### src/rtl/femto_bus_fabric_if.sv
// femto_bus_fabric_if: CPU-side and peripheral-side signals of the femto
// interconnect bundled together. The master modport is the fabric's view: it
// drives the slave strobes and the CPU response. The slave modport is the view
// of the surrounding environment, meaning the CPU and the peripheral ports.
interface femto_bus_fabric_if #(
    parameter int unsigned NSLAVES = 4
);
    // CPU side
    logic [31:0]            mem_addr;
    logic [31:0]            mem_wdata;
    logic [3:0]             mem_wmask;
    logic                   mem_rstrb;
    logic [31:0]            mem_rdata;
    logic                   mem_rbusy;
    logic                   mem_wbusy;
    // peripheral side
    logic [NSLAVES-1:0]     s_rd;
    logic [NSLAVES-1:0]     s_wr;
    logic [31:0]            s_wdata;
    logic [NSLAVES*32-1:0]  s_rdata;
    logic [NSLAVES-1:0]     s_rbusy;
    logic [NSLAVES-1:0]     s_wbusy;
    // error reporting
    logic                   err_clr;
    logic                   err_flag;
    logic [31:0]            err_addr;

    modport master (
        input  mem_addr, mem_wdata, mem_wmask, mem_rstrb,
        output mem_rdata, mem_rbusy, mem_wbusy,
        output s_rd, s_wr, s_wdata,
        input  s_rdata, s_rbusy, s_wbusy,
        input  err_clr,
        output err_flag, err_addr
    );

    modport slave (
        output mem_addr, mem_wdata, mem_wmask, mem_rstrb,
        input  mem_rdata, mem_rbusy, mem_wbusy,
        input  s_rd, s_wr, s_wdata,
        output s_rdata, s_rbusy, s_wbusy,
        output err_clr,
        input  err_flag, err_addr
    );
endinterface

### src/rtl/femto_bus_fabric.sv
// femto_bus_fabric: parametrised CPU-to-peripheral interconnect.
// Decodes mem_addr[31:16] against NSLAVES page numbers. It issues same-cycle
// read/write strobes and then waits for the selected slave's busy to drop.
// A watchdog forces completion after TIMEOUT wait cycles and logs the address.
// Optional build macro STRICT_DECODE_EN: unmatched pages select no slave and
// complete at once with an error. Without it, they route to DEFAULT_SLAVE.
module femto_bus_fabric #(
    parameter int unsigned               NSLAVES       = 4,
    parameter logic [16*NSLAVES-1:0]     SLAVE_BASE    = 64'h0042_0041_0040_0000,
    parameter int unsigned               DEFAULT_SLAVE = 0,
    parameter int unsigned               TIMEOUT       = 255,
    parameter logic [31:0]               ERR_RDATA     = 32'hFFFF_FFFF
) (
    input  logic              clk,
    input  logic              resetn,
    femto_bus_fabric_if.master bus
);

    localparam int unsigned IDX_W = (NSLAVES > 1) ? $clog2(NSLAVES) : 1;

    typedef enum logic [1:0] {
        IDLE    = 2'd0,
        RD_WAIT = 2'd1,
        WR_WAIT = 2'd2
    } state_t;

    state_t             state_q, state_d;
    logic [IDX_W-1:0]   sel_q, sel_d;
    logic [31:0]        addr_q, addr_d;
    logic [15:0]        cnt_q, cnt_d;
    logic               err_flag_q, err_flag_d;
    logic [31:0]        err_addr_q, err_addr_d;

    logic [IDX_W-1:0]   idx;
    logic               hit;
    logic               route;
    logic               miss;
    logic               wr_req;
    logic               rd_req;
    logic               wait_busy;
    logic               timeout;
    logic               done;
    logic               err_set;
    logic [NSLAVES-1:0] onehot;
    logic [31:0]        sel_rdata;

`ifdef STRICT_DECODE_EN
    logic               miss_q, miss_d;
    assign route = hit;
    assign miss  = miss_q;
`else
    assign route = 1'b1;
    assign miss  = 1'b0;
`endif

    assign sel_rdata    = bus.s_rdata[32*sel_q +: 32];
    assign bus.err_flag = err_flag_q;
    assign bus.err_addr = err_addr_q;

    // Page decode: walking down from the top slot leaves the lowest match in idx.
    always_comb begin
        // NOTE: every signal gets a default first so no path leaves it unassigned (no latch).
        hit = 1'b0;
        idx = IDX_W'(DEFAULT_SLAVE);
        for (int i = int'(NSLAVES) - 1; i >= 0; i--) begin
            if (bus.mem_addr[31:16] == SLAVE_BASE[16*i +: 16]) begin
                hit = 1'b1;
                idx = IDX_W'(i);
            end
        end
    end

    // Next-state logic for the transaction FSM, the watchdog and the error log.
    always_comb begin
        wr_req    = |bus.mem_wmask;
        rd_req    = bus.mem_rstrb & ~wr_req;
        onehot    = '0;
        onehot[idx] = 1'b1;
        wait_busy = (state_q == RD_WAIT) ? bus.s_rbusy[sel_q] : bus.s_wbusy[sel_q];
        timeout   = (cnt_q == 16'(TIMEOUT));
        // A slave dropping busy in the timeout cycle still counts as a normal completion.
        err_set   = (state_q != IDLE) && (miss || (wait_busy && timeout));
        done      = (state_q != IDLE) && (miss || !wait_busy || timeout);

        state_d = state_q;
        sel_d   = sel_q;
        addr_d  = addr_q;
        cnt_d   = cnt_q;
`ifdef STRICT_DECODE_EN
        miss_d  = miss_q;
`endif

        case (state_q)
            IDLE: begin
                cnt_d = '0;
                if (wr_req || rd_req) begin
                    state_d = wr_req ? WR_WAIT : RD_WAIT;
                    sel_d   = idx;
                    addr_d  = bus.mem_addr;
`ifdef STRICT_DECODE_EN
                    miss_d  = ~hit;
`endif
                end
            end
            RD_WAIT, WR_WAIT: begin
                if (done) begin
                    state_d = IDLE;
                    cnt_d   = '0;
                end else begin
                    cnt_d   = cnt_q + 16'd1;
                end
            end
            default: state_d = IDLE;
        endcase

        // A new error beats a coincident clear, and then it also refreshes the logged address.
        err_flag_d = err_flag_q;
        err_addr_d = err_addr_q;
        if (err_set) begin
            err_flag_d = 1'b1;
            if (!err_flag_q || bus.err_clr) begin
                err_addr_d = addr_q;
            end
        end else if (bus.err_clr) begin
            err_flag_d = 1'b0;
        end
    end

    // Combinational CPU/slave outputs, forced to zero while reset is asserted.
    always_comb begin
        bus.s_rd      = '0;
        bus.s_wr      = '0;
        bus.s_wdata   = '0;
        bus.mem_rdata = '0;
        bus.mem_rbusy = 1'b0;
        bus.mem_wbusy = 1'b0;
        if (resetn) begin
            bus.s_wdata   = bus.mem_wdata;
            bus.mem_rdata = sel_rdata;
            if (state_q == IDLE && route) begin
                if (wr_req) begin
                    bus.s_wr = onehot;
                end else if (rd_req) begin
                    bus.s_rd = onehot;
                end
            end
            if (state_q == RD_WAIT) begin
                bus.mem_rbusy = ~done;
                if (miss) begin
                    bus.mem_rdata = '0;
                end else if (wait_busy && timeout) begin
                    bus.mem_rdata = ERR_RDATA;
                end
            end
            if (state_q == WR_WAIT) begin
                bus.mem_wbusy = ~done;
            end
        end
    end

    // State registers with asynchronous active-low reset.
    always_ff @(posedge clk or negedge resetn) begin
        // NOTE: sequential state uses non-blocking assignments so every flop samples pre-edge values.
        if (!resetn) begin
            state_q    <= IDLE;
            sel_q      <= IDX_W'(DEFAULT_SLAVE);
            addr_q     <= '0;
            cnt_q      <= '0;
            err_flag_q <= 1'b0;
            err_addr_q <= '0;
`ifdef STRICT_DECODE_EN
            miss_q     <= 1'b0;
`endif
        end else begin
            state_q    <= state_d;
            sel_q      <= sel_d;
            addr_q     <= addr_d;
            cnt_q      <= cnt_d;
            err_flag_q <= err_flag_d;
            err_addr_q <= err_addr_d;
`ifdef STRICT_DECODE_EN
            miss_q     <= miss_d;
`endif
        end
    end

endmodule

### src/flat_wrapper.sv
// flat-port wrapper written by rule: the top's interface ports become plain ports
module femto_bus_fabric_flat 
#(
    parameter int unsigned               NSLAVES       = 4,
    parameter logic [16*NSLAVES-1:0]     SLAVE_BASE    = 64'h0042_0041_0040_0000,
    parameter int unsigned               DEFAULT_SLAVE = 0,
    parameter int unsigned               TIMEOUT       = 255,
    parameter logic [31:0]               ERR_RDATA     = 32'hFFFF_FFFF
)
  (clk, resetn, bus_mem_addr, bus_mem_wdata, bus_mem_wmask, bus_mem_rstrb, bus_mem_rdata, bus_mem_rbusy, bus_mem_wbusy, bus_s_rd, bus_s_wr, bus_s_wdata, bus_s_rdata, bus_s_rbusy, bus_s_wbusy, bus_err_clr, bus_err_flag, bus_err_addr);
  femto_bus_fabric_if #(.NSLAVES(NSLAVES)) bus_i ();
  input  logic clk;
  input  logic resetn;
  input wire logic [$bits(bus_i.mem_addr)-1:0] bus_mem_addr;
  input wire logic [$bits(bus_i.mem_wdata)-1:0] bus_mem_wdata;
  input wire logic [$bits(bus_i.mem_wmask)-1:0] bus_mem_wmask;
  input wire logic [$bits(bus_i.mem_rstrb)-1:0] bus_mem_rstrb;
  output wire logic [$bits(bus_i.mem_rdata)-1:0] bus_mem_rdata;
  output wire logic [$bits(bus_i.mem_rbusy)-1:0] bus_mem_rbusy;
  output wire logic [$bits(bus_i.mem_wbusy)-1:0] bus_mem_wbusy;
  output wire logic [$bits(bus_i.s_rd)-1:0] bus_s_rd;
  output wire logic [$bits(bus_i.s_wr)-1:0] bus_s_wr;
  output wire logic [$bits(bus_i.s_wdata)-1:0] bus_s_wdata;
  input wire logic [$bits(bus_i.s_rdata)-1:0] bus_s_rdata;
  input wire logic [$bits(bus_i.s_rbusy)-1:0] bus_s_rbusy;
  input wire logic [$bits(bus_i.s_wbusy)-1:0] bus_s_wbusy;
  input wire logic [$bits(bus_i.err_clr)-1:0] bus_err_clr;
  output wire logic [$bits(bus_i.err_flag)-1:0] bus_err_flag;
  output wire logic [$bits(bus_i.err_addr)-1:0] bus_err_addr;
  assign bus_i.mem_addr = bus_mem_addr;
  assign bus_i.mem_wdata = bus_mem_wdata;
  assign bus_i.mem_wmask = bus_mem_wmask;
  assign bus_i.mem_rstrb = bus_mem_rstrb;
  assign bus_mem_rdata = bus_i.mem_rdata;
  assign bus_mem_rbusy = bus_i.mem_rbusy;
  assign bus_mem_wbusy = bus_i.mem_wbusy;
  assign bus_s_rd = bus_i.s_rd;
  assign bus_s_wr = bus_i.s_wr;
  assign bus_s_wdata = bus_i.s_wdata;
  assign bus_i.s_rdata = bus_s_rdata;
  assign bus_i.s_rbusy = bus_s_rbusy;
  assign bus_i.s_wbusy = bus_s_wbusy;
  assign bus_i.err_clr = bus_err_clr;
  assign bus_err_flag = bus_i.err_flag;
  assign bus_err_addr = bus_i.err_addr;
  femto_bus_fabric #(.NSLAVES(NSLAVES), .SLAVE_BASE(SLAVE_BASE), .DEFAULT_SLAVE(DEFAULT_SLAVE), .TIMEOUT(TIMEOUT), .ERR_RDATA(ERR_RDATA)) u_core (.clk(clk), .resetn(resetn), .bus(bus_i));
endmodule
### config.mk
export PLATFORM = asap7
export DESIGN_NAME = femto_bus_fabric_flat
export DESIGN_NICKNAME = d
export VERILOG_FILES = /design/src/rtl/femto_bus_fabric_if.sv /design/src/rtl/femto_bus_fabric.sv /design/src/flat_wrapper.sv
export SDC_FILE = /design/constraint.sdc
export NUM_CORES = 1
export LEC_CHECK = 0
export BUFFER_PORTS_ARGS = -buffer_cell BUFx4_ASAP7_75t_R
export CAP_MARGIN = 25
export CORE_UTILIZATION = 53
export CORNER = TC
export CTS_CLUSTER_SIZE = 10
export DETAILED_ROUTE_END_ITERATION = 16
export GPL_TIMING_DRIVEN = 0
export PLACE_DENSITY_LB_ADDON = 0.12
export SETUP_SLACK_MARGIN = 50.0
export SLEW_MARGIN = 0
export SYNTH_ARGS = -nofsm -noshare
export SYNTH_HDL_FRONTEND = slang
export SYNTH_SLANG_ARGS = --single-unit
### constraint.sdc
# times in ps, capacitances in fF
create_clock -name clk -period 686 [get_ports clk]
set_input_delay 34.3 -clock clk [delete_from_list [all_inputs] [get_ports clk]]
set_output_delay 34.3 -clock clk [all_outputs]
set_load 10 [all_outputs]
==> metrics.txt, run 1 <==
status=finished clean; PwrDens=5020 nW/um2; post_cts resized=0; Initial Utilization=54.0%; core area=156 um2; nets=1323; Iteration-0 DRC Markers=171; Worst Skew=4.25 ps; 1st-pass router iterations=4; first-pass GRT wire length=3830 um; kind of start point of the critical path=flip-flop; relative slew slack=33.5%; gp weighted congestion=0.617; Most used DFF post-synth=DFFASRHQNx1; die area=214 um2; share of cells above drive strength 1=59.5%; routed length on M2=817 um; Worst-Skew Late Latency=63 ps; wire length on M3=1160 um; clock root buffer master=BUFx4; DRC errors left=0; Tightest Pin Transition=213 ps; crit path DAT=381 ps; post-route setup slack=271 ps; pre-CTS setup slack=340 ps; Max clock buf depth=2; M4 WL post-DR=399 um; die width=14.6 um; Post-Synthesis Cells=674; Synth top area share=38.2%; Max Fclk=2410 MHz; All-Layer GR Usage=14.2%; wire per inst=2.08 um; Detailed Route WL=2520 um; DP HPWL=2020 um; crit end category=output port; num ports=315; grt ovf=0; Crit Path Category=reg2out; flop and latch count out of synthesis=85; CTS Buf Count=9; crit path max fanout=10; total of max-cap violations=0; Synth cell types=29; area of the mapped netlist=84.4 um2; die height=14.6 um; total number of vias=7904; Async S/R FF share, synth=100%; Final period util=60.5%; fillers=816; Hold Worst Slack=4.05 ps; Final Hold Fails=0; CTS tree=done; synth warn=1; P_leak=118 nW; Final Slew Violations=0; clock transition at the registers of the reported paths=24 ps; Placed Cells=1164; Routed Antenna Nets=0; Post CTS Setup Buffer Count=0; setup violators final=0; Yosys top cell by area=DFFASRHQNx1; Worst Path Required=652 ps; register area share after synthesis=38.2%; RSZ-0062 raised after global routing=no; synth top area cells=DFFASRHQNx1, AND2x2, AO21x1; n_diodes=0; min-delay worst type=in2async; Sink Count=85; final setup TNS=0 ps; Rows=46; Avg Inst Size Synth=0.125 um2; via/cell ratio=6.52; port bufs=314; fin crit period=415 ps; Layout Cells excl Fill=1212; Max VDD drop=1.76 mV; CTS HTree Levels=3; area grow syn2layout=50.4%; vias in the first global route=7451; largest net degree at the start of global routing=91
[power by group]
group	internal, mW	switching (mW)
logic	0.166	0.180
clock network	0.0447	0.0480
registers	0.169	0.0283
[cell usage in the layout (no fill, tap or decap), types with 2 or more instances in the layout]
| master | n |
|---|---|
| OR4x1 | 7 |
| NAND2x1 | 12 |
| NOR2x1 | 37 |
| AND2x2 | 140 |
| AOI21x1 | 34 |
| AO21x1 | 102 |
| BUFx4 | 323 |
| AND4x1 | 5 |
| OR3x1 | 10 |
| AOI22x1 | 2 |
| OA21x2 | 68 |
| BUFx10 | 2 |
| XOR2x2 | 5 |
| INVx1 | 46 |
| OR5x1 | 3 |
| TIEHIx1 | 85 |
| BUFx2 | 78 |
| OR2x2 | 38 |
| OAI21x1 | 4 |
| BUFx4f | 3 |
| DFFASRHQNx1 | 85 |
| AND3x1 | 19 |
[worst max-delay path, stage by stage (launching register included)]
cell and delay (ps):
DFFASRHQNx1 75, INVx1 31, AO21x1 32, AOI22x1 33, NOR2x1 37, BUFx2 41
OA21x2 29, BUFx4 35
[per-layer routing]
layer,share of wire (%),vias to the layer above,track usage [%]
M3,46,711,28.0
M4,16,168,5.84
M6,0,0,0
M5,5.8,2,4.93
M2,32,4014,31.1
M1,-,3009,-
M7,0,-,0
[cell type report]
class	instances	area, um2	share of cell area (%)
clock buffers	14	1.65	1.30
flip-flops and latches	85	32.2	25.4
well taps	92	2.68	2.11
inverters	47	2.07	1.63
plain buffers	49	3.79	2.99
clock inverters	2	0.160	0.126
repair buffers	346	34.4	27.1
multi-input cells	492	46.2	36.4
tie cells	85	3.72	2.93
[registers in the layout, summed over array words and instances (netlist names)]
name / cells
u_core.cnt_q: 16
u_core.state_q: 2
u_core.sel_q: 2
u_core.bus.err_addr: 32
u_core.bus.err_flag: 1
u_core.addr_q: 32
[synth_stat cells, types with 2 or more instances]
library cell and count:
OAI21x1 4, OR3x1 10, XOR2x2 5, AND4x1 5, DFFASRHQNx1 85, AOI21x1 34, AND2x2 140, OR5x1 3
OR2x2 38, BUFx2 44, OA21x2 68, AND3x1 19, INVx1 46, NOR2x1 37, AO21x1 102, NAND2x1 12
AOI22x1 2, BUFx4f 3, OR4x1 7
[through the flow]
| step | power, mW | util (%) | area, um2 |
|---|---|---|---|
| after floorplan | 0.453 | - | 88.0 |
| after global placement | 0.538 | 78.6 | 123 |
| after detailed placement | 0.542 | 78.6 | 123 |
| after CTS | 0.635 | 81.2 | 127 |
| after global routing | 0.655 | 81.2 | 127 |
| final | 0.636 | 81.2 | 127 |
[what timing repair did]
item,4_1_cts,5_1_grt
endpoints found under the setup margin,0,0
endpoints found under the hold margin,32,0
hold buffers,32,0
[path summary, 6_finish.rpt]
path / slack [ps] / to / cells past startpoint / start
max: 271 / bus_mem_rdata[16] / 7 / u_core.sel_q[0]$_DFFE_PN0P_
min: 4 / u_core.bus.err_addr[7]$_DFFE_PN0P_ / 1 / resetn
max reg2reg: 347 / u_core.cnt_q[15]$_DFFE_PN0P_ / 7 / u_core.cnt_q[5]$_DFFE_PN0P_
min reg2reg: 55 / u_core.bus.err_addr[22]$_DFFE_PN0P_ / 1 / u_core.addr_q[22]$_DFFE_PN0P_
max in group asynchronous: 627 / u_core.sel_q[0]$_DFFE_PN0P_ / 1 / resetn
min in group clk: 5 / u_core.bus.err_flag$_DFFE_PN0P_ / 3 / bus_err_clr
[kinds of logic after synthesis]
kind of cell | share of synthesized area [%]
buf+inv | 6.95
flops | 38.2
compound gates | 24.7
simple gates | 29.1
xor+xnor | 0.951
other cells | 0.0518
Note: power is estimated with default switching activity, not from simulation.
==> inputs of run 2 (changes only) <==
--- a/config.mk
+++ b/config.mk
@@ -7,7 +7,7 @@
 export LEC_CHECK = 0
 export BUFFER_PORTS_ARGS = -buffer_cell BUFx4_ASAP7_75t_R
 export CAP_MARGIN = 25
-export CORE_UTILIZATION = 53
+export CORE_UTILIZATION = 44
 export CORNER = TC
 export CTS_CLUSTER_SIZE = 10
 export DETAILED_ROUTE_END_ITERATION = 16
==> constraint.sdc (replaced) <==
# times in ps, capacitances in fF
create_clock -name clk -period 360 [get_ports clk]
set_input_delay 18 -clock clk [delete_from_list [all_inputs] [get_ports clk]]
set_output_delay 18 -clock clk [all_outputs]
set_load 10 [all_outputs]
==> run 2 against run 1 <==
The run now ends with negative setup slack unresolved. Cell area increased by 10%. Clock power up 79%. Wire length is 8.4% higher. First-iteration DRC count decreased by 33%. Flip-flop and latch count unchanged. Total power grew 100%. Non-clock buffer count grew 74. Worst hold slack lost 3.1 ps. Register-to-register slack worse by 350 ps. Sequential power grew 90%. Die area up 18%. Via count increased by 3.8%.
==> metrics.txt, run 2 (synthesis gave the netlist of run 1 again) <==
min-delay worst type=in2async; Detailed Route WL=2730 um; Worst-Skew Late Latency=64 ps; most frequent CP cell=BUFx6f; CTS HTree Levels=3; post-route setup slack=-6.71 ps; port bufs=314; Rows=50; Final Slew Violations=0; num ports=315; RSZ-0062 raised after global routing=yes; Crit Path Category=reg2out; Tightest Pin Transition=170 ps; total number of vias=8206; vias in the first global route=7778; via/cell ratio=6.35; post-layout util=75.3%; Max Fclk=2730 MHz; Worst path slowest cell=DFFASRHQNx1; largest net degree at the start of global routing=58; CTS Buf Count=9; Sink Count=85; die area=251 um2; crit path DAT=349 ps; n_diodes=0; Routed Antenna Nets=0; Max VDD drop=3.20 mV; clock transition at the registers of the reported paths=26 ps; Placed Instance Area=123 um2; Final period util=102%; P_leak=147 nW; PwrDens=9120 nW/um2; CP cell instances=BUFx3, AND2x4, AO21x1, AOI22x1, NOR2x2, BUFx6f, OA21x2, BUFx6f; fin crit period=367 ps; Max clock buf depth=2; Final Hold Fails=0; grt ovf=0; Iteration-0 DRC Markers=114; setup violators final=34; 1st-pass router iterations=3; first-pass GRT wire length=4130 um; Initial Utilization=45.4%; relative slew slack=46.9%; total of max-cap violations=0; slowest stage delay, CP=77 ps; CTS tree=done; failing checks=negative setup slack; die height=15.8 um; die width=15.8 um; leading cell type in the layout, fill and taps excluded=BUFx4; share of cells above drive strength 1=62.6%; status=finished with violations; crit path max fanout=7; CP Buf/Inv Count=3; gp weighted congestion=0.580; kind of start point of the critical path=flip-flop; DRC errors left=0; crit end category=output port; All-Layer GR Usage=13.1%; area grow syn2layout=65.9%; Worst Skew=4.39 ps; core area=186 um2; wire per inst=2.11 um; Worst Path Required=342 ps; Post-Layout Inst Area=140 um2; Top Family by Delay on Critical Path=buffers and inverters; nets=1397; clock root buffer master=BUFx4; commonest cells after routing, fill and taps aside=BUFx4, AND2x2, AO21x1, BUFx2; DP HPWL=2040 um
run 2: layout make-up:
| class | count | area [um2] |
|---|---|---|
| repair buffers | 420 | 43.4 |
| tie cells | 85 | 3.72 |
| flip-flops and latches | 85 | 32.2 |
| well taps | 100 | 2.92 |
| clock buffers | 11 | 1.20 |
| fillers | 938 | 46.0 |
| plain buffers | 49 | 5.22 |
| multi-input cells | 492 | 48.7 |
| inverters | 47 | 2.13 |
| clock inverters | 4 | 0.394 |
run 2: worst register-to-register path, stage by stage, from the launching register on:
cell and delay, ps:
DFFASRHQNx1 77, BUFx3 31, INVx4 11, AO21x1 22, AOI22x1 18, BUFx3 25
BUFx6f 17, BUFx6f 17, AO221x2 39, BUFx6f 27, BUFx12f 27, AND2x4 18
AOI21x1 11
run 2: final timing paths:
kind	endpoint	slack, ps	startpoint	depth (start not counted)
min in group clk	u_core.state_q[0]$_DFFE_PN0P_	8	bus_mem_rstrb	5
max in group asynchronous	u_core.cnt_q[0]$_DFFE_PN0P_	251	resetn	4
setup reg to reg	u_core.bus.err_addr[17]$_DFFE_PN0P_	2	u_core.sel_q[0]$_DFFE_PN0P_	12
hold / removal	u_core.addr_q[22]$_DFFE_PN0P_	0.9	resetn	3
hold reg to reg	u_core.bus.err_addr[18]$_DFFE_PN0P_	54	u_core.addr_q[18]$_DFFE_PN0P_	1
setup / recovery	bus_mem_rdata[6]	-7	u_core.sel_q[0]$_DFFE_PN0P_	8
run 2: per-stage QoR:
| stage | total power [mW] | TNS [ps] | std cells | hold slack (ps) | setup slack [ps] |
|---|---|---|---|---|---|
| floorplan | 0.863 | 0 | 758 | -3.16 | 36.4 |
| global placement | 1.03 | 0 | 1172 | 50.3 | 29.9 |
| detailed placement | 1.03 | 0 | 1172 | 50.8 | 27.8 |
| CTS | 1.27 | -312 | 1288 | 6.47 | -12.7 |
| global route | 1.31 | -648 | 1293 | 5.53 | -19.7 |
| finish | 1.28 | -163 | 1293 | 0.905 | -6.71 |
run 2: routing by layer:
metal | vias to the layer above | track usage, % | wire length (um)
M7 | - | 0 | 0
M6 | 0 | 0 | 0
M5 | 0 | 4.40 | 176
M4 | 180 | 5.53 | 369
M3 | 648 | 25.3 | 1240
M2 | 4222 | 29.0 | 944
M1 | 3156 | - | -
run 2: power by group:
group	leakage (nW)	internal, mW	switching, mW
clock network	1.94	0.0661	0.0998
registers	15.2	0.321	0.0533
logic	130	0.372	0.364
run 2: timing repair:
| action | in CTS | in global routing |
|---|---|---|
| resized for setup | 170 | 31 |
| cloned | 9 | 1 |
| setup buffers | 22 | 4 |
| pin swaps | 23 | 15 |
| hold buffers | 70 | 0 |
| hold endpoints to repair | 58 | 0 |
| setup endpoints to repair | 78 | 100 |
==> inputs of run 3 (changes only) <==
--- a/config.mk
+++ b/config.mk
@@ -5,9 +5,10 @@
 export SDC_FILE = /design/constraint.sdc
 export NUM_CORES = 1
 export LEC_CHECK = 0
+export ABC_AREA = 1
 export BUFFER_PORTS_ARGS = -buffer_cell BUFx4_ASAP7_75t_R
 export CAP_MARGIN = 25
-export CORE_UTILIZATION = 44
+export CORE_UTILIZATION = 46
 export CORNER = TC
 export CTS_CLUSTER_SIZE = 10
 export DETAILED_ROUTE_END_ITERATION = 16
==> run 3 against run 2 <==
The run still ends with negative setup slack unresolved. Non-clock buffer count increased by 5. Largest power group unchanged. Synthesized area increased by 17%. Critical path type unchanged. Die area increased by 11%. Cell area increased by 9.0%. Sequential share of layout area decreased by 1.9 points. Clock-buffer cell count decreased by 1. First-iteration DRC count decreased by 4.4%. Sequential power decreased by 12%.
==> metrics.txt, run 3 <==
Post-Layout Inst Area=153 um2; register area share after synthesis=32.5%; leading cell type in the layout, fill and taps excluded=BUFx4; Routed Antenna Nets=0; Worst path slowest cell=DFFASRHQNx1; core area=213 um2; 1st-pass router iterations=4; post-synthesis compound-gate area fraction=22.6%; Worst Path Required=342 ps; status=finished with violations; area share of fa/ha/maj cells after synthesis=0%; Final Hold Fails=0; flop and latch count out of synthesis=85; Iteration-0 DRC Markers=109; port bufs=314; min-delay worst type=in2async; commonest cells after routing, fill and taps aside=BUFx4, NAND2x1, INVx1; Top Family by Delay on Critical Path=buffers and inverters; CTS tree=done; Detailed Route WL=2850 um; M4 WL post-DR=451 um; via/cell ratio=6.21; area grow syn2layout=53.9%; Hold Worst Slack=3.71 ps; Yosys top cell by area=DFFASRHQNx1; post-layout util=71.5%; Rows=54; Sink Count=85; crit path DAT=348 ps; Max Fclk=2730 MHz; Tightest Pin Transition=203 ps; total power=1.01 mW; All-Layer GR Usage=12.4%; Synth top area share=32.5%; crit path max fanout=10; Placed Instance Area=138 um2; Most used DFF post-synth=DFFASRHQNx1; relative slew slack=36.5%; Initial Utilization=46.4%; wire per inst=2.04 um; total of max-cap violations=0; Final Slew Violations=0; Worst Skew=5.42 ps; setup violators final=29; Simple-Gate Fraction of Synth Area=34.1%; die height=16.7 um; Crit Path Category=reg2out; Final period util=102%; grt ovf=0; final setup TNS=-84.8 ps; Avg Inst Size Synth=0.129 um2; routed length on M2=905 um; crit end category=output port; flop2flop setup slack=37 ps; Synth cell types=31; total number of vias=8665; pre-CTS setup slack=-12.8 ps; vias in the first global route=8606; area of the mapped netlist=99.1 um2; Worst-Skew Late Latency=68 ps; gp weighted congestion=0.599; largest net degree at the start of global routing=86; CP cell instances=BUFx6f, INVx6, NAND2x1, AND2x2, OR4x1, BUFx6f, BUFx6f, AOI21x1, BUFx6f; Async S/R FF share, synth=100%; first-pass GRT wire length=4430 um; Post-Synthesis Cells=767; Max VDD drop=3.49 mV; clock root buffer master=BUFx4; Crit Reg-Reg Startpoint=u_core.sel_q[1]$_DFFE_PN0P_; num ports=315; post-route setup slack=-5.80 ps; top cells by count, synth=NAND2x1, INVx1, DFFASRHQNx1; R2R depth=12; most frequent CP cell=BUFx6f; Placed Cells=1273; Max clock buf depth=2; synth top area cells=DFFASRHQNx1, NAND2x1, AOI21x1; die width=16.7 um; top-count cell post-synth=NAND2x1; largest family of logic cells by synthesized area=simple AND/OR/NAND/NOR gates; DRC errors left=0; wire length on M3=1300 um; n_diodes=0; die area=278 um2; nets=1490; failing checks=negative setup slack; CTS Buf Count=9; clock transition at the registers of the reported paths=28 ps; synth warn=1; fin crit period=366 ps; CTS HTree Levels=3; CP Buf/Inv Count=5; kind of start point of the critical path=flip-flop; PwrDens=6610 nW/um2; RSZ-0062 raised after global routing=yes; DP HPWL=2230 um; Layout Cells excl Fill=1395; Reg-to-Reg End=u_core.bus.err_addr[30]$_DFFE_PN0P_; P_leak=145 nW; XOR/XNOR Fraction of Synth Area=1.30%; slowest stage delay, CP=66 ps; share of cells above drive strength 1=48.1%
==> run 3: changes by cell type in the layout (fill, tap and decap cells not counted), sizes merged, moves of 9 or more <==
cell / before / now
OR2: 39 / 2
OR3: 10 / 1
AND3: 19 / 7
INV: 51 / 97
OA21: 68 / 29
AND2: 141 / 41
NAND3: 0 / 37
AO21: 102 / 11
AO32: 1 / 32
NAND2: 12 / 194
AOI21: 34 / 79
OAI21: 4 / 46
==> run 3: metal layers <==
layer | vias to the layer above | global-route usage [%] | share of wire, %
M6 | 0 | 0 | 0
M7 | - | 0 | 0
M4 | 156 | 8.97 | 16
M1 | 3428 | - | -
M3 | 602 | 23.7 | 46
M2 | 4479 | 23.6 | 32
M5 | 0 | 5.37 | 6.6
==> run 3: worst register-to-register path, stage delays in order, from the launching register on <==
cell and delay, ps:
DFFASRHQNx1 66, BUFx6f 27, BUFx6f 20, AOI21x1 12
NAND2x1 14, AOI21x1 19, NOR2x2 20, BUFx3 22
BUFx6f 20, NAND2x2 24, BUFx6f 30, OAI21x1 16
NAND2x2 16
==> run 3: repair_timing <==
item | CTS | global route
setup buffers | 23 | 17
hold endpoints to repair | 118 | 0
hold buffers | 62 | 0
setup endpoints to repair | 105 | 84
pin swaps | 14 | 23
gates cloned | 4 | 0
==> run 3: worst max-delay path by stage <==
stage	slack [ps]	startpoint	depth (start not counted)	end
6_report	-6	u_core.sel_q[1]$_DFFE_PN0P_	9	bus_mem_rdata[23]
2_1_floorplan	57	u_core.cnt_q[6]$_DFFE_PN0P_	8	bus_mem_rdata[10]
3_5_place_dp	-13	resetn	6	bus_mem_rdata[10]
3_3_place_gp	-10	resetn	6	bus_mem_rdata[10]
4_1_cts	-7	u_core.cnt_q[5]$_DFFE_PN0P_	9	bus_mem_rdata[10]
5_1_grt	-20	u_core.cnt_q[0]$_DFFE_PN0P_	9	bus_mem_rdata[23]
==> run 3: cells by family (layout without fill, tap and decap cells) <==
logic type      count (synthesis)  in the layout
compound gates                198            198
flops                          85             85
simple gates                  327            328
xor+xnor                        8              8
other cells                     1             85
buf+inv                       148            583
==> run 3: power breakdown <==
group          internal, mW  switching [mW]
Clock                0.0682           0.113
Sequential            0.289          0.0393
Combinational         0.241           0.258
Total                 0.598           0.410
==> run 3: cell type report <==
cell class	instances	area, um2
plain buffers	55	6.09
clock buffers	10	1.12
clock inverters	6	1.06
fillers	1143	60.9
inverters	93	4.27
multi-input cells	534	58.3
flip-flops and latches	85	32.2
well taps	108	3.15
tie cells	85	3.72
repair buffers	419	42.6
